<file path="src/rtl/sum_uart_tx_if.sv">
// Byte handshake between the adder stage (master) and the UART transmitter (slave).
interface sum_uart_tx_if;
    logic [7:0] in_data;
    logic       in_valid;
    logic       in_ready;

    modport master (output in_data, output in_valid, input in_ready);
    modport slave  (input in_data, input in_valid, output in_ready);
endinterface

</file>
<file path="src/rtl/sum_uart_tx.sv">
// Buffered 8N1 UART transmitter: a small FIFO absorbs adder bursts and an
// IDLE/START/DATA/STOP FSM serializes each byte LSB first onto a registered tx.
module sum_uart_tx #(
    parameter int CLKS_PER_BIT = 4,
    parameter int FIFO_DEPTH   = 4
) (
    input  logic                          clk,
    input  logic                          rst,
    sum_uart_tx_if.slave                  in_if,
    output logic                          tx,
    output logic                          busy,
    output logic [$clog2(FIFO_DEPTH):0]   fifo_count
);
    localparam int AW = $clog2(FIFO_DEPTH);
    localparam int CW = AW + 1;
    localparam logic [15:0]   BAUD_MAX = 16'(CLKS_PER_BIT - 1);
    localparam logic [CW-1:0] FULL_CNT = CW'(FIFO_DEPTH);

    typedef enum logic [1:0] {IDLE, START, DATA, STOP} state_t;

    state_t                         state_q, state_d;
    logic [15:0]                    baud_q, baud_d;
    logic [2:0]                     bit_q, bit_d;
    logic [7:0]                     shift_q, shift_d;
    logic                           tx_q, tx_d;
    logic [AW-1:0]                  wr_ptr_q, wr_ptr_d;
    logic [AW-1:0]                  rd_ptr_q, rd_ptr_d;
    logic [CW-1:0]                  count_q, count_d;
    logic [FIFO_DEPTH-1:0][7:0]     mem_q, mem_d;

    logic push, pop, baud_end, have_data;

    assign in_if.in_ready = (count_q != FULL_CNT);
    assign tx             = tx_q;
    assign busy           = (state_q != IDLE);
    assign fifo_count     = count_q;
    assign have_data      = (count_q != '0);
    assign baud_end       = (baud_q == BAUD_MAX);
    assign push           = in_if.in_valid && in_if.in_ready;

    // Frame sequencing; pop is asserted only when leaving IDLE or at the last STOP cycle.
    always_comb begin
        state_d = state_q;
        baud_d  = baud_q;
        bit_d   = bit_q;
        shift_d = shift_q;
        pop     = 1'b0;
        case (state_q)
            IDLE: begin
                if (have_data) begin
                    pop     = 1'b1;
                    shift_d = mem_q[rd_ptr_q];
                    bit_d   = '0;
                    baud_d  = '0;
                    state_d = START;
                end
            end
            START: begin
                if (baud_end) begin
                    baud_d  = '0;
                    state_d = DATA;
                end else begin
                    baud_d = baud_q + 16'd1;
                end
            end
            DATA: begin
                if (baud_end) begin
                    baud_d  = '0;
                    shift_d = shift_q >> 1;
                    if (bit_q == 3'd7) state_d = STOP;
                    else               bit_d   = bit_q + 3'd1;
                end else begin
                    baud_d = baud_q + 16'd1;
                end
            end
            STOP: begin
                if (baud_end) begin
                    baud_d = '0;
                    if (have_data) begin
                        pop     = 1'b1;
                        shift_d = mem_q[rd_ptr_q];
                        bit_d   = '0;
                        state_d = START;
                    end else begin
                        state_d = IDLE;
                    end
                end else begin
                    baud_d = baud_q + 16'd1;
                end
            end
            default: state_d = IDLE;
        endcase

        // tx follows the next state so the pin is a plain flop output.
        case (state_d)
            START:   tx_d = 1'b0;
            DATA:    tx_d = shift_d[0];
            default: tx_d = 1'b1;
        endcase
    end

    always_comb begin
        mem_d    = mem_q;
        wr_ptr_d = wr_ptr_q;
        rd_ptr_d = rd_ptr_q;
        count_d  = count_q;
        if (push) begin
            mem_d[wr_ptr_q] = in_if.in_data;
            wr_ptr_d        = wr_ptr_q + AW'(1);
        end
        if (pop) rd_ptr_d = rd_ptr_q + AW'(1);
        case ({push, pop})
            2'b10:   count_d = count_q + CW'(1);
            2'b01:   count_d = count_q - CW'(1);
            default: count_d = count_q;
        endcase
    end

    always_ff @(posedge clk or posedge rst) begin
        if (rst) begin
            state_q  <= IDLE;
            baud_q   <= '0;
            bit_q    <= '0;
            shift_q  <= '0;
            tx_q     <= 1'b1;
            wr_ptr_q <= '0;
            rd_ptr_q <= '0;
            count_q  <= '0;
            mem_q    <= '0;
        end else begin
            state_q  <= state_d;
            baud_q   <= baud_d;
            bit_q    <= bit_d;
            shift_q  <= shift_d;
            tx_q     <= tx_d;
            wr_ptr_q <= wr_ptr_d;
            rd_ptr_q <= rd_ptr_d;
            count_q  <= count_d;
            mem_q    <= mem_d;
        end
    end
endmodule

</file>
<file path="src/flat_wrapper.sv">
// flat-port wrapper written by rule: the top's interface ports become plain ports
module sum_uart_tx_flat 
#(
    parameter int CLKS_PER_BIT = 4,
    parameter int FIFO_DEPTH   = 4
)
  (clk, rst, tx, busy, fifo_count, in_if_in_data, in_if_in_valid, in_if_in_ready);
  sum_uart_tx_if in_if_i ();
  input  logic clk;
  input  logic rst;
  output logic tx;
  output logic busy;
  output logic [$clog2(FIFO_DEPTH):0] fifo_count;
  input wire logic [$bits(in_if_i.in_data)-1:0] in_if_in_data;
  input wire logic [$bits(in_if_i.in_valid)-1:0] in_if_in_valid;
  output wire logic [$bits(in_if_i.in_ready)-1:0] in_if_in_ready;
  assign in_if_i.in_data = in_if_in_data;
  assign in_if_i.in_valid = in_if_in_valid;
  assign in_if_in_ready = in_if_i.in_ready;
  sum_uart_tx #(.CLKS_PER_BIT(CLKS_PER_BIT), .FIFO_DEPTH(FIFO_DEPTH)) u_core (.clk(clk), .rst(rst), .in_if(in_if_i), .tx(tx), .busy(busy), .fifo_count(fifo_count));
endmodule
</file>
<file path="config.mk">
export PLATFORM = asap7
export DESIGN_NAME = sum_uart_tx_flat
export DESIGN_NICKNAME = d
export VERILOG_FILES = /design/src/rtl/sum_uart_tx_if.sv /design/src/rtl/sum_uart_tx.sv /design/src/flat_wrapper.sv
export SDC_FILE = /design/constraint.sdc
export NUM_CORES = 1
export LEC_CHECK = 0
export ABC_AREA = 1
export BUFFER_PORTS_ARGS = -buffer_cell BUFx2_ASAP7_75t_R
export CAP_MARGIN = 20
export CORE_MARGIN = 1.2
export CORE_UTILIZATION = 56
export CORNER = TC
export DETAILED_ROUTE_END_ITERATION = 12
export GPL_TIMING_DRIVEN = 0
export PLACE_DENSITY = 0.87
export RECOVER_POWER = 50
export SLEW_MARGIN = 20
export SYNTH_ARGS = -nofsm -noshare
export SYNTH_HDL_FRONTEND = slang
export SYNTH_SLANG_ARGS = --single-unit
</file>
<file path="constraint.sdc">
# times in ps, capacitances in fF
create_clock -name clk -period 310 [get_ports clk]
set_input_delay 62 -clock clk [delete_from_list [all_inputs] [get_ports clk]]
set_output_delay 62 -clock clk [all_outputs]
set_load 1 [all_outputs]
</file>
## After elaboration in Yosys (flattened, before gate mapping)

Cells that the tools add are included.

| storage, ports and cells | value |
|---|---|
| bits in registers | 69 |
| input port bits | 11 |
| output and inout bits | 6 |
| word-level logic and storage cells | 75 |

| cells by class | value |
|---|---|
| add/subtract/negate cells | 6 |
| magnitude comparators | 3 |
| equality and inequality tests | 14 |
| multiplexer cells | 29 |
| reduce and logical (&&, ||, !) cells | 10 |

Operators with widths:

| kind | count |
|---|---|
| $mux 8 | 5 |
| $bwmux 32 | 1 |
| $mux 16 | 2 |
| $pmux 16 s2 | 1 |
| $pmux 8 s3 | 1 |
| $add 16x1->16 const B | 1 |
| $bmux 8 s2 | 1 |
| $demux 8 s2 | 1 |
| $eq 16x2->1 const B | 1 |
| $mux 3 | 4 |
| $mux 2 | 5 |
| $pmux 3 s3 | 1 |
| $eq 2x2->1 const B | 4 |
| $pmux 2 s4 | 1 |
| $add 3x1->3 const B | 2 |
| $eq 2x1->1 const B | 3 |
| $lt 2x3->1 const B | 2 |
| $ne 2x1->1 const B | 3 |
| $pmux 3 s2 | 1 |
| $reduce_bool 3->1 | 2 |
| $add 2x1->2 const B | 2 |
| $pmux 1 s2 | 2 |
| $reduce_and 4->1 | 1 |
| $reduce_bool 2->1 | 2 |
| other kinds (10) | 13 |

## Logic depth before layout (Yosys ltp)

Gate-level depths: netlist (run 1).

| depth | value |
|---|---|
| word-level depth | 6 |
| mapped depth | 11 |
| gate-level depth less buffers | 11 |

## Worst setup path before layout (run 1)

No wires, ideal clock.

| path | value |
|---|---|
| kind | reg2reg |
| start point | reg u_core.baud_q[0] |
| end point | reg u_core.rd_ptr_q[1] |
| library setup time | 19.0 ps |
| data arrival time | 266.3 ps |
| data required time | 291.0 ps |
| setup slack | 24.7 ps |
| stages on the path, launching flop included | 10 |
| buffers on the path | 1 |
| period minus slack after synthesis | 285.3 ps |
| cell sequence | DFFASRHQNx1 > INVx2 > NAND2x1 > NOR2x1 > NAND2x1 > OAI21x1 > NAND3x1 > BUFx3 > NOR2x1 > XOR2x2 |

| on the way | value |
|---|---|
| longest elaborated chain between the ends | 3 |

RTL lines:

| element | line | source |
|---|---|---|
| start, declared | sum_uart_tx.sv:22 | `logic [15:0] baud_q, baud_d;` |
| start signal, assigned | sum_uart_tx.sv:132 | `baud_q <= baud_d;` |
| $eq 16x2->1 | sum_uart_tx.sv:38 | `assign baud_end = (baud_q == BAUD_MAX);` |
| $mux 1 | sum_uart_tx.sv:77 | `if (baud_end) begin` |
| $pmux 1 s2 | sum_uart_tx.sv:48 | `case (state_q)` |
| end signal, assigned | sum_uart_tx.sv:137 | `rd_ptr_q <= rd_ptr_d;` |
| end, declared | sum_uart_tx.sv:27 | `logic [AW-1:0] rd_ptr_q, rd_ptr_d;` |

No other way between the ends.
A chain may end at the register's enable or synchronous reset.

## Worst setup path in the final report (run 1)

Same ends and word-level chain as after synthesis.

==> results of run 1 <==
[final cells by class]
class | instances | area (um^2) | area share (%)
tie cells | 69 | 3.018 | 4.423
flip-flops and latches | 69 | 26.16 | 38.33
repair buffers | 31 | 2.581 | 3.782
multi-input cells | 284 | 28.61 | 41.92
clock buffers | 10 | 0.8602 | 1.261
plain buffers | 15 | 1.925 | 2.821
well taps | 74 | 2.158 | 3.162
clock inverters | 5 | 0.4228 | 0.6197
inverters | 52 | 2.508 | 3.675
[cell families (layout without fill, tap and decap cells)]
logic type             Yosys count  count (layout)  synth area share, %
AO/OA/AOI/OAI                  119             119                20.87
AND/OR/NAND/NOR                155             155                24.75
other                            1              69              0.07417
buffers and inverters           67             113                7.219
flip-flops                      69              69                44.35
XOR/XNOR                        10              10                2.744
[layer usage]
| layer | vias up | wire (um) | share of wire, % |
|---|---|---|---|
| M6 | 0 | 0 | 0 |
| M3 | 248 | 554 | 53 |
| M7 | - | 0 | 0 |
| M4 | 22 | 108 | 10 |
| M1 | 1523 | - | - |
| M2 | 2178 | 367 | 35 |
| M5 | 0 | 19 | 1.8 |
[repair_timing]
action                     in CTS  in global routing
setup endpoints to repair       6                 14
resized for setup               5                  4
cloned                          0                  1
setup buffers                   4                 10
pin swaps                       2                 11
[stage by stage]
| stage | utilization (%) | hold WS, ps | TNS [ps] | cells | power [mW] |
|---|---|---|---|---|---|
| detailed placement | 64.05 | 55.97 | 0 | 579 | 1.150 |
| global route | 66.92 | 7.304 | -43.24 | 609 | 1.383 |
| floorplan | - | 53.98 | 0 | 489 | 1.065 |
| global placement | 64.04 | 55.81 | 0 | 579 | 1.136 |
| CTS | 65.79 | 12.42 | 0 | 598 | 1.305 |
| finish | 66.92 | 14.84 | 0 | 609 | 1.331 |
[sequential cells by signal, indices dropped and copies added (netlist names)]
signal and count:
u_core.baud_q 16, u_core.rd_ptr_q 2, u_core.shift_q 8, u_core.state_q 2, u_core.bit_q 3, u_core.fifo_count 3
u_core.wr_ptr_q 2, u_core.tx 1, u_core.mem_q 32
[Yosys cell counts, types with 4 or more instances]
| library cell | n | area [um^2] |
|---|---|---|
| XOR2x2 | 9 | 1.443 |
| DFFASRHQNx1 | 69 | 26.16 |
| AOI21x1 | 9 | 1.050 |
| NAND2x1 | 60 | 5.249 |
| AO32x1 | 6 | 0.6998 |
| INVx1 | 47 | 2.056 |
| NOR2x1 | 41 | 3.587 |
| BUFx3 | 4 | 0.3499 |
| OAI22x1 | 5 | 0.7290 |
| OA21x2 | 38 | 3.878 |
| AND3x1 | 8 | 0.6998 |
| AND2x2 | 14 | 1.225 |
| OAI21x1 | 19 | 2.216 |
| NAND3x1 | 5 | 0.8019 |
| BUFx2 | 5 | 0.3645 |
| AO21x1 | 41 | 3.587 |
| OR3x1 | 11 | 0.9623 |
[final timing paths]
| path | startpoint | endpoint | slack (ps) | cells past startpoint |
|---|---|---|---|---|
| setup / recovery | u_core.baud_q[0] | u_core.rd_ptr_q[1] | 1 | 9 |
| hold / removal | in_if_in_data[0] | u_core.mem_q[8] | 15 | 2 |
| setup reg to reg | u_core.baud_q[0] | u_core.rd_ptr_q[1] | 1 | 9 |
| hold reg to reg | u_core.shift_q[6] | u_core.shift_q[6] | 53 | 1 |
| max in group asynchronous | rst | u_core.tx | 131 | 2 |
| min in group asynchronous | rst | u_core.wr_ptr_q[0] | 64 | 2 |
[worst max-delay path, cell delays in order (launching register included)]
cell         delay, ps
DFFASRHQNx1         81
INVx2               18
NAND2x1             18
NOR2x1              13
NAND2x1             26
OAI21x1             22
NAND3x1             35
BUFx6f              30
NOR2x1              11
XOR2x2              35
[power breakdown]
part	internal [mW]	leakage [nW]	total [mW]	switching (mW)
logic	0.352	35.5	0.725	0.373
clock network	0.0506	1.41	0.147	0.0968
registers	0.380	11.9	0.459	0.0789
==> qor.txt, run 1 <==
TritonCTS clock tree = done
Setup CP Type = reg2reg
CTS H-Tree Depth = 3
Die Y = 12.66 um
Minimum clock period = 308.8 ps
Die area = 160.3 um^2
First-pass GRT wire length = 1769 um
Most Crowded Layer GR = M2
Detailed Routing Iterations Pass 1 = 4
Pwr/cell area = 19510 mW/mm^2
CP arrival = 357 ps
Run status = finished clean
Initial Util = 57.84%
Commonest non-fill, non-tap cells in the layout = DFFASRHQNx1 (69), TIEHIx1 (69), NAND2x1 (60), INVx1 (44), AO21x1 (41)
Post-synth cell types = 35
Routing usage on M4 = 2.052%
Number of global-route vias before repair = 3792
Root buf cell = BUFx2
Max Slew Vio Count = 0
Routability cong. = 0.5582
#FFs+latches synth = 69
Worst-Margin Slew = 302.1 ps
DP Wirelength = 759.3 um
Worst EP required = 359 ps
CTS Buf Count = 9
Core area = 102.0 um^2
Mapped Cells = 421
Main flop type after synthesis = DFFASRHQNx1
DRC viols = 0
Filler cells = 524
Startpoint Class = flop
Fin nets = 542
Crit Path Max Fanout = 4
N_diodes = 0
M3 Use GR = 17.33%
Crit share post-route = 99.61%
Placed inst area = 65.30 um^2
Worst setup margin = 1.216 ps
# setup viols final = 0
Syn Area/Cell = 0.1401 um^2
1st-iter DRT viols = 42
Hold-fix buffers at CTS = 0
Synthesis-to-layout area growth = 15.70%
Slew Limit Headroom = 5.595%
Clock slew seen by the registers of the worst setup and hold paths = 36 ps
Setup Skew = 7.060 ps
Lkg Pwr = 48.86 nW
Share of layout cells above drive strength 1 = 26.36%
M2 usage = 18.77%
Seq/Total Area, Yosys = 44.35%
Post-placement setup slack = 0.5395 ps
GRT Resource Usage Total = 8.249%
Post-synth ARST share = 100.0%
ANT nets after route = 0
Synth Cell Area = 58.98 um^2
Vias per cell = 6.521
Worst-case clock buffer depth = 2
RSZ-0062 raised after global routing = yes
GR Overflow Total = 0
Max-cap violations = 0
Via Count = 3971
Routed WL = 1050 um
IO buf count = 16
VDD IR max = 6724 uV
Final Hold Vio Count = 0
Die X-Extent = 12.66 um
Clock Latency Late Sink = 66 ps
Rows = 37
DR WL/cell = 1.724 um
CTS sink cnt = 69
Hold Path Class = in2reg
I/O pin count = 17
Crit path capture type = flop
Fmax = 3.239 GHz
Final Instance Area = 68.23 um^2
Synth Warn # = 1
Largest net degree at the start of global routing = 70
(Power assumes the default switching activity.)
==> run 2: changes to the inputs <==
Settings changed: CORE_MARGIN 1.2 to 1.
==> qor.txt, run 2 (synthesis gave the netlist of run 1 again) <==
Worst-case clock buffer depth = 2
Reg power frac = 33.8%
Worst EP required = 355 ps
Largest register FFs = 32
Clock Latency Late Sink = 65 ps
Rows = 37
Post-placement setup slack = -1.847 ps
Filler cells = 490
Die X-Extent = 12.26 um
1st-iter DRT viols = 76
Slew Limit Headroom = 1.224%
Post-Place Cells = 579
N_diodes = 0
Design Power = 1.342 mW
Detailed Routing Iterations Pass 1 = 3
Non-filler cells, final = 612
Pwr/cell area = 19560 mW/mm^2
GRT Resource Usage Total = 8.794%
Clock slew seen by the registers of the worst setup and hold paths = 38 ps
Startpoint Class = flop
Minimum clock period = 300.0 ps
Max Slew Vio Count = 0
DP Wirelength = 743.4 um
Final Hold Vio Count = 0
Commonest non-fill, non-tap cells in the layout = DFFASRHQNx1 (69), TIEHIx1 (69), NAND2x1 (59), INVx1 (45), AO21x1 (41)
Crit path capture type = flop
Share of layout cells above drive strength 1 = 26.58%
CTS sink cnt = 69
Lkg Pwr = 49.31 nW
Initial Util = 57.84%
Core area = 102.0 um^2
VDD IR max = 6987 uV
ANT nets after route = 0
Worst-Margin Slew = 316.1 ps
DRC viols = 0
Sw frac = 41.15%
P_sw = 0.5522 mW
CTS Buf Count = 9
Crit Path Max Fanout = 6
Run status = finished clean
Number of global-route vias before repair = 3804
CP arrival = 345 ps
Routability cong. = 0.5800
Largest Register = u_core.mem_q
Multi-input gate area in the final layout = 28.69 um^2
Hold Path Class = in2reg
Largest regs = u_core.mem_q x32, u_core.baud_q x16, u_core.shift_q x8
Reg area = 26.16 um^2
DR WL/cell = 1.663 um
Routed WL = 1018 um
Setup CP Type = reg2reg
First-pass GRT wire length = 1714 um
Clock power share = 11.0%
Int Pwr = 0.7898 mW
Fin util = 67.28%
Die area = 150.4 um^2
RSZ-0062 raised after global routing = yes
Worst setup margin = 9.953 ps
Fin nets = 544
TritonCTS clock tree = done
Setup TNS = 0 ps
# setup viols final = 0
Root buf cell = BUFx2
Max-cap violations = 0
GR Overflow Total = 0
CTS H-Tree Depth = 3
Fmax = 3.333 GHz
Die Y = 12.26 um
Setup Skew = 7.239 ps
I/O pin count = 17
IO buf count = 16
Crit share post-route = 96.79%
Combinational power share = 55.2%
Largest net degree at the start of global routing = 70
Vias per cell = 6.572
Synthesis-to-layout area growth = 16.32%
Via Count = 4022
## run 2: changes by cell type in the layout (fill, tap and decap cells not counted), moves of 2 or more
cell,before,now
AND3x1,6,8
AND3x2,2,0
BUFx3,15,17
INVx4,1,3
## run 2: layout make-up
class	instances	share of cell area [%]
Buffer	15	2.806
Inverter	52	3.634
Tie cell	69	4.400
Timing Repair Buffer	33	4.123
Multi-Input combinational cell	284	41.83
Clock inverter	5	0.6164
Clock buffer	11	1.318
Sequential cell	69	38.13
Tap cell	74	3.146
## run 2: worst paths after layout
path / startpoint / to / slack, ps / cells after the start
worst max register to register: u_core.baud_q[0] / u_core.shift_q[5] / 10 / 10
min in group asynchronous: rst / u_core.wr_ptr_q[1] / 60 / 2
max in group asynchronous: rst / u_core.tx / 131 / 2
worst max-delay path: u_core.baud_q[0] / u_core.shift_q[5] / 10 / 10
worst min-delay path: in_if_in_data[0] / u_core.mem_q[8] / 15 / 2
worst min register to register: u_core.shift_q[4] / u_core.shift_q[4] / 54 / 1
## run 2: power groups by stage
stage	Clock (mW)	Sequential (mW)	Combinational [mW]
2_1_floorplan	0	0.464	0.601
5_1_grt	0.158	0.459	0.775
6_report	0.148	0.454	0.740
3_3_place_gp	0	0.473	0.662
4_1_cts	0.149	0.456	0.710
3_5_place_dp	0	0.475	0.673
## run 2: worst max-delay path: stages, from the launching register on
cell,delay (ps)
DFFASRHQNx1,82
INVx2,17
NAND2x1,14
NOR2x1,18
NAND2x2,15
OAI21x1,24
NAND3x1,24
BUFx6f,28
BUFx6f,20
OA21x2,25
OAI21x1,8
## run 2: layer usage
layer  wire [um]  global-route usage [%]  part of all wire [%]
M2           345                   19.61                    34
M3           544                   18.79                    53
M4           106                   2.138                    10
M5            21                   2.266                   2.1
M6             0                       0                     0
M7             0                       0                     0
## run 2: timing repair
action / 4_1_cts / 5_1_grt
hold buffers: 0 / 0
endpoints found under the setup margin: 11 / 24
pin swaps: 2 / 7
setup buffers: 8 / 9
resized for setup: 3 / 6
hold endpoints to repair: 0 / 0
## run 2: per-stage QoR
step	hold slack, ps	instance area [um^2]
6_report	15.37	68.60
5_1_grt	9.669	68.60
4_1_cts	14.09	67.52
3_5_place_dp	56.30	65.30
3_3_place_gp	55.58	65.29
2_1_floorplan	53.98	61.97
==> run 3: changes to the inputs <==
Settings changed: CORE_UTILIZATION 56 to 66, PLACE_DENSITY 0.87 to 0.95.
Clock period 310 ps to 360 ps, I/O delays scaled along.
==> qor.txt, run 3 (synthesis gave the netlist of run 1 again) <==
Run status = finished clean
Clock Latency Late Sink = 63 ps
Share of layout cells above drive strength 1 = 23.33%
Core area = 86.26 um^2
Min Hold Slack = 28.61 ps
CTS sink cnt = 69
Crit-path slowest cell = DFFASRHQNx1
Synthesis-to-layout area growth = 12.81%
Worst EP required = 288 ps
DRC viols = 0
CP arrival = 269 ps
Crit path capture type = primary output
Routed WL = 1042 um
Slowest Stage Delay on Critical Path = 81 ps
Post-placement setup slack = 50.94 ps
Clock slew seen by the registers of the worst setup and hold paths = 33 ps
Clock power share = 11.9%
Largest Register = u_core.mem_q
I/O pin count = 17
Worst setup margin = 19.43 ps
Final Hold Vio Count = 0
Non-filler cells, final = 591
IO buf count = 16
Pwr/cell area = 16860 mW/mm^2
Combinational power share = 52.1%
Rows = 34
Slew Limit Headroom = 40.03%
Crit Path Max Fanout = 10
Detailed Routing Iterations Pass 1 = 4
Commonest non-fill, non-tap cells in the layout = DFFASRHQNx1 (69), TIEHIx1 (69), NAND2x1 (61), INVx1 (47)
Die X-Extent = 11.45 um
ANT nets after route = 0
Post-CTS setup repair buffer count = 0
Int Pwr = 0.6582 mW
Largest register FFs = 32
Setup Skew = 5.806 ps
# resized after CTS = 0
GRT Resource Usage Total = 9.995%
Fmax = 2.936 GHz
# setup viols final = 0
M3 WL = 546 um
Die area = 131.1 um^2
1st-iter DRT viols = 66
Minimum clock period = 340.6 ps
Crit path cell chain = AND2x2 -> INVx1 -> BUFx2 -> BUFx2
Number of global-route vias before repair = 3748
Filler cells = 424
Startpoint Class = flop
TritonCTS clock tree = done
Lkg Pwr = 45.79 nW
Die Y = 11.45 um
CTS Buf Count = 9
Fin util = 77.13%
Routability cong. = 0.5485
Worst-Margin Slew = 191.9 ps
Multi-input gate area in the final layout = 28.40 um^2
Vias per cell = 6.768
Hold Path Class = in2reg
Hold-fix buffers at CTS = 0
Crit share post-route = 94.60%
Max Slew Vio Count = 0
Reg power frac = 36.0%
Reg area = 26.16 um^2
N_diodes = 0
Initial Util = 68.37%
WL M2 = 343 um
Sw frac = 41.30%
Worst-case clock buffer depth = 2
VDD IR max = 4684 uV
Root buf cell = BUFx2
R2R Setup Slk = 29 ps
P_sw = 0.4631 mW
Post-Place Cells = 575
First-pass GRT wire length = 1732 um
DR WL/cell = 1.763 um
DP Wirelength = 803.3 um
Fin nets = 529
Max-cap violations = 0
Largest regs = u_core.mem_q x32, u_core.baud_q x16, u_core.shift_q x8
Setup CP Type = reg2out
GR Overflow Total = 0
CTS H-Tree Depth = 3
Cell repeated most along the worst path = BUFx2
M4 WL = 138 um
Via Count = 4000
RSZ-0062 raised after global routing = no
Largest net degree at the start of global routing = 27
-- run 3: cell types whose count changed in the layout (fill, tap and decap cells not counted), sizes merged --
| cell | before | now |
|---|---|---|
| INV | 57 | 55 |
| BUF | 59 | 46 |
-- run 3: worst max-delay path: cells and delay by family, from the launching register on --
kind	cells	cell delay (ps)
AND/OR/NAND/NOR	1	36
flip-flops	1	81
buffers and inverters	3	86
-- run 3: area by class of cell --
class | count | share of cell area (%)
Tie cell | 69 | 4.536
Multi-Input combinational cell | 284 | 42.69
Sequential cell | 69 | 39.32
Clock buffer | 13 | 1.775
Timing Repair Buffer | 18 | 1.972
Buffer | 15 | 2.696
Inverter | 52 | 3.704
Clock inverter | 3 | 0.3287
Tap cell | 68 | 2.980
-- run 3: power by group through the flow --
| stage | combinational (mW) | sequential (mW) | clock [mW] |
|---|---|---|---|
| 2_1_floorplan | 0.518 | 0.400 | 0 |
| 5_1_grt | 0.610 | 0.409 | 0.140 |
| 3_5_place_dp | 0.584 | 0.410 | 0 |
| 3_3_place_gp | 0.568 | 0.408 | 0 |
| 4_1_cts | 0.587 | 0.404 | 0.134 |
| 6_report | 0.584 | 0.404 | 0.133 |
-- run 3: per-stage QoR --
step | cell area, um^2 | power (mW) | TNS, ps
floorplan | 61.95 | 0.9177 | 0
global placement | 65.10 | 0.9759 | -52.58
detailed placement | 65.71 | 0.9948 | 0
CTS | 67.11 | 1.125 | 0
global route | 66.53 | 1.159 | 0
finish | 66.53 | 1.121 | 0
-- run 3: layer usage --
metal,GRT usage [%],share of wire (%)
M2,22.89,33
M3,21.10,52
M4,2.916,13
M5,1.866,1.3
M6,0,0
M7,0,0
-- run 3: final timing paths --
check,start,end,cells after the start
worst max register to register,u_core.fifo_count[0],u_core.mem_q[8],7
min in group asynchronous,rst,u_core.fifo_count[0],2
worst max-delay path,u_core.state_q[0],busy,4
worst min register to register,u_core.shift_q[6],u_core.shift_q[6],1
max in group asynchronous,rst,u_core.mem_q[11],3
worst min-delay path,in_if_in_data[0],u_core.mem_q[8],2
